## config.mk

```make
export PLATFORM = asap7
export DESIGN_NAME = pipe_register
export DESIGN_NICKNAME = d
export VERILOG_FILES = /design/src/rtl/pipe_register.sv
export SDC_FILE = /design/constraint.sdc
export NUM_CORES = 1
export LEC_CHECK = 0
export BUFFER_PORTS_ARGS = -buffer_cell BUFx4_ASAP7_75t_R
export CAP_MARGIN = 20
export CORE_MARGIN = 1
export CORE_UTILIZATION = 54
export CORNER = TC
export CTS_BUF_LIST = BUFx16f_ASAP7_75t_R
export DETAILED_ROUTE_END_ITERATION = 10
export GPL_TIMING_DRIVEN = 0
export PLACE_DENSITY = 0.83
export SLEW_MARGIN = 20
export SYNTH_ARGS = -nofsm -noshare
export SYNTH_HDL_FRONTEND = slang
export SYNTH_SLANG_ARGS = --single-unit
export TNS_END_PERCENT = 100
```

## constraint.sdc

```tcl
# times in ps, capacitances in fF
create_clock -name clk -period 194 [get_ports clk]
set_input_delay 29.1 -clock clk [delete_from_list [all_inputs] [get_ports clk]]
set_output_delay 29.1 -clock clk [all_outputs]
set_load 5 [all_outputs]
```

## src/rtl/pipe_register.sv

```systemverilog
// -----------------------------------------------------------------------------
// pipe_register
//
// Fully registered two-entry valid/ready pipeline slice. It isolates timing in
// both directions: o_valid, o_data and o_ready all come directly from flops.
// It sustains one beat per cycle with one cycle of latency. A second (skid)
// entry absorbs the beat that arrives in the same cycle the slice fills.
//
// Handshake: a beat moves across an interface on a rising edge where valid and
// ready are both 1. A sender that raises valid keeps valid and data stable
// until that transfer happens. Readiness never depends on valid.
//
// Parameters:
//   DWIDTH     data width in bits
//   CNT_WIDTH  performance counter width (only with PIPE_REG_PERF_EN)
//
// Ports:
//   clk          rising-edge clock
//   rst          synchronous active-high reset
//   i_data       upstream data
//   i_valid      upstream data valid
//   o_ready      ready to upstream (registered)
//   o_data       downstream data (registered)
//   o_valid      downstream data valid (registered)
//   i_ready      downstream ready
//   o_xfer_cnt   saturating count of accepted input beats   (PIPE_REG_PERF_EN)
//   o_stall_cnt  saturating count of downstream stall cycles (PIPE_REG_PERF_EN)
//
// Optional feature macro: PIPE_REG_PERF_EN. When it is defined, the two
// performance counters are added. When it is not defined, the counter ports
// and the counter logic do not exist.
//
// Debug visibility: the state register bits are the o_valid and o_ready
// outputs, so o_valid and o_ready together show the full FSM state.
// -----------------------------------------------------------------------------
module pipe_register #(
  parameter int DWIDTH = 8
`ifdef PIPE_REG_PERF_EN
  ,
  parameter int CNT_WIDTH = 16
`endif
) (
  input  logic              clk,
  input  logic              rst,
  input  logic [DWIDTH-1:0] i_data,
  input  logic              i_valid,
  output logic              o_ready,
  output logic [DWIDTH-1:0] o_data,
  output logic              o_valid,
  input  logic              i_ready
`ifdef PIPE_REG_PERF_EN
  ,
  output logic [CNT_WIDTH-1:0] o_xfer_cnt,
  output logic [CNT_WIDTH-1:0] o_stall_cnt
`endif
);

  // State encoding is {valid, ready}. Each output is therefore one state bit.
  localparam logic [1:0] ST_EMPTY = 2'b01;
  localparam logic [1:0] ST_BUSY  = 2'b11;
  localparam logic [1:0] ST_FULL  = 2'b10;

  logic [1:0]        r_state;
  logic [DWIDTH-1:0] r_out;
  logic [DWIDTH-1:0] r_skid;

  logic [1:0] w_state_nxt;
  logic       w_in_xfer;
  logic       w_out_xfer;
  logic       w_load_out;
  logic       w_out_from_skid;
  logic       w_load_skid;

  assign o_valid = r_state[1];
  assign o_ready = r_state[0];
  assign o_data  = r_out;

  assign w_in_xfer  = i_valid && o_ready;
  assign w_out_xfer = o_valid && i_ready;

  always_comb begin
    w_state_nxt     = r_state;
    w_load_out      = 1'b0;
    w_out_from_skid = 1'b0;
    w_load_skid     = 1'b0;
    case (r_state)
      ST_EMPTY: begin
        if (w_in_xfer) begin
          w_load_out  = 1'b1;
          w_state_nxt = ST_BUSY;
        end
      end
      ST_BUSY: begin
        if (w_in_xfer && w_out_xfer) begin
          w_load_out = 1'b1;
        end else if (w_in_xfer) begin
          // The output entry is still stalled, so the new beat waits in skid.
          w_load_skid = 1'b1;
          w_state_nxt = ST_FULL;
        end else if (w_out_xfer) begin
          w_state_nxt = ST_EMPTY;
        end
      end
      ST_FULL: begin
        // o_ready is 0 here, so w_in_xfer cannot occur and i_valid is ignored.
        if (w_out_xfer) begin
          w_load_out      = 1'b1;
          w_out_from_skid = 1'b1;
          w_state_nxt     = ST_BUSY;
        end
      end
      default: begin
        // 2'b00 is unreachable. Recover to a clean, empty slice.
        w_state_nxt = ST_EMPTY;
      end
    endcase
  end

  always_ff @(posedge clk) begin
    if (rst) begin
      r_state <= ST_EMPTY;
      r_out   <= '0;
      r_skid  <= '0;
    end else begin
      r_state <= w_state_nxt;
      if (w_load_out) begin
        r_out <= w_out_from_skid ? r_skid : i_data;
      end
      if (w_load_skid) begin
        r_skid <= i_data;
      end
    end
  end

`ifdef PIPE_REG_PERF_EN
  localparam logic [CNT_WIDTH-1:0] CNT_ONE = CNT_WIDTH'(1);

  logic [CNT_WIDTH-1:0] r_xfer_cnt;
  logic [CNT_WIDTH-1:0] r_stall_cnt;
  logic                 w_stall;

  assign w_stall     = o_valid && !i_ready;
  assign o_xfer_cnt  = r_xfer_cnt;
  assign o_stall_cnt = r_stall_cnt;

  // Both counters hold at all-ones instead of wrapping.
  always_ff @(posedge clk) begin
    if (rst) begin
      r_xfer_cnt  <= '0;
      r_stall_cnt <= '0;
    end else begin
      if (w_in_xfer && (r_xfer_cnt != '1)) begin
        r_xfer_cnt <= r_xfer_cnt + CNT_ONE;
      end
      if (w_stall && (r_stall_cnt != '1)) begin
        r_stall_cnt <= r_stall_cnt + CNT_ONE;
      end
    end
  end
`endif

endmodule

```

==> results of run 1 <==
[how the worst min path moves through the flow]
stage               startpoint         end  slack [ps]  cells past startpoint
global route               rst  r_state[0]          31                      2
detailed placement   o_data[0]   o_data[0]          64                      2
global placement     o_data[5]   o_data[5]          63                      2
CTS                        rst  r_state[0]          32                      2
floorplan                  rst  r_state[0]          43                      1
finish                     rst  r_state[0]          31                      2
[per-stage QoR]
stage / utilization [%] / area [sq um] / instances / hold slack [ps] / power (mW)
floorplan: - / 13.7 / 97 / 43.1 / 0.160
global placement: 69.9 / 16.9 / 154 / 63.4 / 0.177
detailed placement: 69.9 / 16.9 / 154 / 64.0 / 0.178
CTS: 75.4 / 18.2 / 159 / 31.9 / 0.326
global route: 75.3 / 18.2 / 158 / 31.0 / 0.333
finish: 75.3 / 18.2 / 158 / 31.3 / 0.326
[per-layer routing]
metal,vias to the layer above,part of all wire [%],global-route usage [%]
M1,410,-,-
M2,539,35,13.9
M3,59,53,16.1
M4,18,7.4,2.50
M5,0,4.4,2.82
M6,0,0,0
M7,-,0,0
[synth_stat cells, types with 2 or more instances]
master and count:
AO32x1 8, BUFx6f 2, OR4x1 16, DFFHQNx1 18, AO31x2 8, OA21x2 2, OA211x2 8, INVx1 20
BUFx3 4
[timing repair]
action | 4_1_cts | 5_1_grt
setup endpoints to repair | 10 | 11
setup buffers | 2 | 1
resized for setup | 3 | 5
pin swaps | 6 | 4
[where the power goes]
part / leakage (nW) / internal, mW / switching (mW)
Sequential: 4.01 / 0.119 / 0.00205
Combinational: 11.3 / 0.0270 / 0.0289
Clock: 1.53 / 0.107 / 0.0416
Total: 16.9 / 0.253 / 0.0725
[cell families after synthesis]
group	count (synthesis)
simple gates	23
buf+inv	28
compound gates	28
flops	18
[area by class of cell]
class | instances | area (sq um)
plain buffers | 5 | 0.816
repair buffers | 24 | 2.49
clock buffers | 3 | 0.962
fillers | 119 | 5.96
well taps | 36 | 1.05
flip-flops and latches | 18 | 5.25
multi-input cells | 51 | 6.65
inverters | 21 | 0.962
[sequential cells by signal, summed over array words and instances, names as in the netlist]
register / flops
o_data: 8
r_state: 2
r_skid: 8
[worst max-delay path, delay by kind of cell (launching register included)]
kind / cells / cell delay [ps]
buffers and inverters: 2 / 59
DFF: 1 / 63
AOI/OAI and AO/OA: 2 / 50
==> impl_metrics.ini, run 1 <==
[sta]
worst_pin_slew_ps = 60.7
maxSlewViolCount = 0
finalWorstSetupSlack_ps = 3.94
fin_crit_ps = 190
hold_viol = 0
max_slew_margin_pct = 81.0
fin_crit_sh_pct = 98.0
finalSetupViolations = 0
rsz0062_at_grt = false
fmax_ghz = 5.26
clock_skew_ps = 1.44
fin_setup_tns_ps = 0

[yosys]
syn_area_per_cell_sq_um = 0.141
yosysSeqAreaShare_pct = 38.3
yosys.cell_types.count = 20
synth.area.top_cells = DFFHQNx1 (38%), AO31x2 (14%), OR4x1 (12%), AO32x1 (6.8%), OA211x2 (6.8%)
synth_comb_area_leader = compound AO/OA/AOI/OAI gates
synthAdderAreaFrac_pct = 0
yosys.area_share.simple_pct = 17.5
synth.ff_latch_count = 18
synth_xor_xnor_area_share_pct = 0
yosysTopAreaCell = DFFHQNx1
synth-compound-area-share_pct = 30.7
synth_nets = 109
synth_top_area_share_pct = 38.3
synth_flop_cell = DFFHQNx1
syn_area_sq_um = 13.7
yosysWarnings = 1
synthArstFlopShare_pct = 0
syn_inst = 97

[worst_setup_path]
cp.arrival_ps = 212
startpoint = r_state[0]
reg2regPathDepth = 4
critPathKind = flip-flop to flip-flop
required_ps = 216
start_kind = flip-flop
path_max_fanout = 10
crit_end = o_data[0]
r2r_slack_ps = 4
max_stage_delay_ps = 63
cpMaxStageDelayCell = DFFHQNx1
timing.rr.end = o_data[0]
endpoint_kind = flip-flop
path_cells = BUFx6f, BUFx4f, AO31x2, AO32x1
r2r-start = r_state[0]

[drt]
wl_um = 272
wl_m2_um = 95
detail_route.wl_per_cell_um = 1.72
ant_nets = 0
routed-wl-m3_um = 144
drtPass1Iterations = 2
drcViolationCount = 0
dr_wl_m4_um = 20
viasPerCell = 6.49
drt_iter0_markers = 5
vias = 1026

[cts]
cts_tree = built
cts.clk_slew.worst_paths_ps = 9
cts_sinks = 18
cts-hold-fix-buffers = 0
root_buffer = BUFx16f
clk_latency_ps = 36
htree_levels = 1
clock_path_buffers = 2
cts_inserted_buffers = 3

[global_route]
grt_pass1_wl_um = 457
track_usage_pct = 7.28
grt_max_degree = 11
grt_overflow_total = 0
grt_pass1_vias = 1041

[status]
status = completed

[placement]
place_hpwl_um = 189
gp_congestion = 0.489
place_ws_ps = -7.33
port_buffers = 21

[power]
power_density_mw_per_mm2 = 17900
max-vdd-ir-drop_mv = 9.45
p_leak_nw = 16.9

[die]
die_y_um = 7.04
std_cell_rows = 18
ioPinCount = 22
die_area_sq_um = 49.5
core_area_sq_um = 24.1
fp.dieW_um = 7.04
initial_core_util_pct = 56.7

[final_layout]
final_common_cell = BUFx4
final_cell_mix = BUFx4 (21), INVx1 (19), DFFHQNx1 (18), OR4x1 (16)
drive_gt1_share_pct = 47.5
final_nets = 136
syn_to_final_growth_pct = 32.8
num_antenna_cells = 0

[run]
maxCapViolCount = 0

[min_path]
holdCritPathClass = input pin to flip-flop
Power figures use the tool's default switching activity.
==> inputs of run 2 (changes only) <==
Settings changed: GPL_TIMING_DRIVEN 0 to not set.
==> run 2 against run 1 <==
Flip-flop and latch count unchanged; sequential share of layout area is 0.46 points lower; via count increased by 9.7%; combinational power is 3% higher; clock skew decreased by 0.38 ps; first-iteration DRC count increased to 11 times the previous value; sequential power hardly changed; largest cell class unchanged.
==> impl_metrics.ini, run 2 (synthesized netlist as in run 1, its figures left out) <==
[power]
max-vdd-ir-drop_mv = 11.4
sequentialPowerShare_pct = 36.3
power_frac_clock_pct = 46.3
combPwrFrac_pct = 17.3
power.internal_mw = 0.255
power_density_mw_per_mm2 = 18000
sw_frac_of_total_pct = 23.4
p_switching_mw = 0.0777
fin_total_pwr_mw = 0.333
p_leak_nw = 17.2

[drt]
dr_wl_m4_um = 27
wl_m2_um = 106
ant_nets = 0
vias = 1126
drt_iter0_markers = 54
detail_route.wl_per_cell_um = 1.86
viasPerCell = 6.82
wl_um = 307
routed-wl-m3_um = 165
drtPass1Iterations = 2
drcViolationCount = 0

[worst_setup_path]
max_stage_delay_ps = 53
r2r-start = r_state[1]
start_kind = flip-flop
reg2regPathDepth = 4
path_max_fanout = 8
critPathKind = flip-flop to flip-flop
cp.arrival_ps = 215
path_cells = BUFx3, OA22x2, AOI21x1, AO32x1
cpMaxStageDelayCell = DFFHQNx1
endpoint_kind = flip-flop
critPathBufInv = 1
required_ps = 216
r2r_slack_ps = 1
timing.rr.end = o_data[7]
cp_top_family = compound AO/OA/AOI/OAI gates

[sta]
maxSlewViolCount = 0
fin_crit_sh_pct = 99.4
hold_viol = 0
clock_skew_ps = 1.06
max_slew_margin_pct = 81.9
fmax_ghz = 5.19
finalSetupViolations = 0
rsz0062_at_grt = true
hold-worst-slack_ps = 32.7
finalWorstSetupSlack_ps = 1.24
fin_setup_tns_ps = 0
fin_crit_ps = 193
worst_pin_slew_ps = 57.8

[global_route]
grt_max_degree = 14
grt_overflow_total = 0
grt_pass1_vias = 1084
grt_pass1_wl_um = 484
track_usage_pct = 7.59

[cts]
root_buffer = BUFx16f
cts_sinks = 18
clock_path_buffers = 2
cts_tree = built
cts_inserted_buffers = 3
htree_levels = 1
cts.clk_slew.worst_paths_ps = 10
clk_latency_ps = 36

[placement]
place_hpwl_um = 206
place_inst = 156
gp_congestion = 0.478
place_ws_ps = -0.964
port_buffers = 21
placed_cell_area_sq_um = 16.8

[die]
ioPinCount = 22
initial_core_util_pct = 56.7
die_area_sq_um = 49.5
core_area_sq_um = 24.1
fp.dieW_um = 7.04
die_y_um = 7.04
std_cell_rows = 18

[final_layout]
final_cell_mix = INVx1 (20), BUFx4 (20), DFFHQNx1 (18), OR4x1 (16), BUFx3 (10)
final_nets = 142
stdcell_area_sq_um = 18.5
drive_gt1_share_pct = 48.8
fin_util_pct = 76.5
fin_cells = 165
syn_to_final_growth_pct = 34.9
num_antenna_cells = 0

[min_path]
min_to = r_state[0]
hp-start = rst
holdCritPathClass = input pin to flip-flop
worstHoldPathCells = 2

[status]
status = completed

[run]
maxCapViolCount = 0
==> run 2: power groups by stage <==
stage	sequential (mW)	clock [mW]	combinational [mW]
final	0.121	0.154	0.0576
after global routing	0.121	0.158	0.0595
after CTS	0.121	0.154	0.0564
after detailed placement	0.124	0	0.0532
after global placement	0.124	0	0.0525
after floorplan	0.123	0	0.0364
==> run 2: what timing repair did <==
item | 4_1_cts | 5_1_grt
gates cloned | 0 | 1
setup endpoints to repair | 2 | 18
resized for setup | 5 | 1
setup buffers | 2 | 2
pin swaps | 0 | 19
hold buffers | 0 | 0
hold endpoints to repair | 0 | 0
==> run 2: final cells by class <==
class,instances,area (sq um)
multi-input cells,52,6.77
fillers,120,5.67
flip-flops and latches,18,5.25
repair buffers,34,3.44
well taps,36,1.05
clock buffers,3,0.962
inverters,21,0.948
clock inverters,1,0.0583
==> run 2: worst max-delay path by stage <==
stage | end | slack (ps) | from | cells past startpoint
after floorplan | o_data[0] | 8 | r_state[1] | 4
after global placement | o_data[1] | 6 | r_state[1] | 4
after detailed placement | o_data[7] | -1 | r_state[1] | 3
after CTS | r_skid[0] | 0.5 | r_state[0] | 4
after global routing | o_data[5] | -4 | r_state[1] | 4
final | o_data[7] | 1 | r_state[1] | 4
==> run 2: routing by layer <==
metal	vias up	global-route usage (%)	share of wire [%]
M1	424	-	-
M2	602	15.3	35
M3	83	17.2	54
M4	17	2.25	8.8
M5	0	1.88	2.6
M6	0	0	0
M7	-	0	0
==> inputs of run 3 (changes only) <==
==> constraint.sdc (replaced) <==
# times in ps, capacitances in fF
create_clock -name clk -period 194 [get_ports clk]
set_input_delay 29.1 -clock clk [delete_from_list [all_inputs] [get_ports clk]]
set_output_delay 29.1 -clock clk [all_outputs]
set_load 1 [all_outputs]
==> run 3 against run 2 <==
Sequential share of layout area rose by 0.090 points; die area stayed put; global-route usage about the same; via count barely moved; maximum frequency barely moved; highest routed layer unchanged.
==> impl_metrics.ini, run 3 (synthesized netlist as in run 1, its figures left out) <==
[status]
status = completed

[cts]
htree_levels = 1
cts.clk_slew.worst_paths_ps = 10
clk_latency_ps = 36
cts_sinks = 18
cts_inserted_buffers = 3
cts-hold-fix-buffers = 0
cts_tree = built
root_buffer = BUFx16f
clock_path_buffers = 2

[worst_setup_path]
r2r_slack_ps = 1
endpoint_kind = flip-flop
cp.arrival_ps = 216
required_ps = 217
path_cells = BUFx3, OA22x2, AOI21x1, AO32x1
timing.rr.end = o_data[7]
cpMaxStageDelayCell = DFFHQNx1
max_stage_delay_ps = 59
reg2regPathDepth = 4
r2r-start = r_state[0]
critPathKind = flip-flop to flip-flop
path_max_fanout = 8
start_kind = flip-flop

[sta]
clock_skew_ps = 1.08
maxSlewViolCount = 0
fin_crit_ps = 193
hold_viol = 0
finalSetupViolations = 0
max_slew_margin_pct = 82.6
rsz0062_at_grt = true
fmax_ghz = 5.18
worst_pin_slew_ps = 55.7
finalWorstSetupSlack_ps = 1.13
fin_crit_sh_pct = 99.4

[global_route]
track_usage_pct = 7.62
grt_pass1_vias = 1095
grt_pass1_wl_um = 486
grt_overflow_total = 0
grt_max_degree = 14

[min_path]
worstHoldPathCells = 2
holdCritPathClass = input pin to flip-flop
hp-start = rst
min_to = r_state[0]

[die]
initial_core_util_pct = 56.7
die_area_sq_um = 49.5
core_area_sq_um = 24.1
ioPinCount = 22
die_y_um = 7.04
std_cell_rows = 18
fp.dieW_um = 7.04

[placement]
gp_congestion = 0.478
place_hpwl_um = 206
placed_cell_area_sq_um = 16.8
place_ws_ps = -0.964
port_buffers = 21
place_inst = 156

[final_layout]
fill_cells = 119
syn_to_final_growth_pct = 34.5
fin_cells = 164
final_cell_mix = BUFx4 (21), INVx1 (19), DFFHQNx1 (18), OR4x1 (16), BUFx3 (9)
final_nets = 141
stdcell_area_sq_um = 18.4
num_antenna_cells = 0
final_common_cell = BUFx4
drive_gt1_share_pct = 49.2

[power]
p_leak_nw = 17.1
max-vdd-ir-drop_mv = 11.0
fin_total_pwr_mw = 0.327
power_density_mw_per_mm2 = 17700

[run]
maxCapViolCount = 0

[drt]
detail_route.wl_per_cell_um = 1.86
drtPass1Iterations = 2
drcViolationCount = 0
viasPerCell = 6.86
ant_nets = 0
vias = 1125
wl_um = 305
drt_iter0_markers = 43
## run 3: cell count changes in the layout (fill, tap and decap cells not counted)
cell / before / now
BUFx3: 10 / 9
BUFx6f: 2 / 3
INVx2: 1 / 2
INVx1: 20 / 19
BUFx4: 20 / 21
BUFx4f: 2 / 0
## run 3: worst max-delay path by stage
| stage | startpoint | end | slack, ps | depth (start not counted) |
|---|---|---|---|---|
| floorplan | r_state[1] | o_data[0] | 8 | 4 |
| global placement | r_state[1] | o_data[1] | 6 | 4 |
| detailed placement | r_state[1] | o_data[7] | -1 | 3 |
| CTS | r_state[1] | o_data[7] | 1 | 4 |
| global route | r_state[1] | o_valid | -4 | 3 |
| finish | r_state[0] | o_data[7] | 1 | 4 |
## run 3: stage by stage
step           utilization (%)  setup TNS [ps]  hold WS [ps]
3_5_place_dp              69.4          -0.993          63.5
5_1_grt                   76.3           -34.1          32.7
4_1_cts                   75.7               0          32.4
6_report                  76.3               0          32.5
3_3_place_gp              69.4               0          63.2
2_1_floorplan                -               0          43.1
## run 3: metal layers
metal  GRT usage [%]  wire [um]  vias to the layer above
M1                 -          -                      422
M2              15.1        102                      591
M3              17.5        164                       93
M4              2.25         30                       19
M5              1.88          8                        0
M6                 0          0                        0
M7                 0          0                        -
## run 3: where the power goes
part	total (mW)	switching [mW]	internal, mW
Clock	0.155	0.0463	0.108
Combinational	0.0510	0.0238	0.0272
Sequential	0.121	0.00185	0.119
Total	0.327	0.0719	0.255
## run 3: critical path, delay by kind of cell (launching register included)
kind	cells	cell delay (ps)
buf+inv	1	27
flops	1	59
compound gates	3	92
## run 3: what timing repair did
action                     in CTS  in global routing
setup buffers                   3                  0
gates cloned                    0                  1
resized for setup               5                  2
setup endpoints to repair       2                 18
pin swaps                       0                 19
## run 3: cell type report
| cell class | count | area, sq um | area share [%] |
|---|---|---|---|
| timing repair buffer | 33 | 3.37 | 18.3 |
| multi-input combinational | 52 | 6.77 | 36.7 |
| clock inverter | 1 | 0.0583 | 0.317 |
| inverter | 21 | 0.962 | 5.23 |
| tap | 36 | 1.05 | 5.70 |
| sequential | 18 | 5.25 | 28.5 |
| clock buffer | 3 | 0.962 | 5.23 |
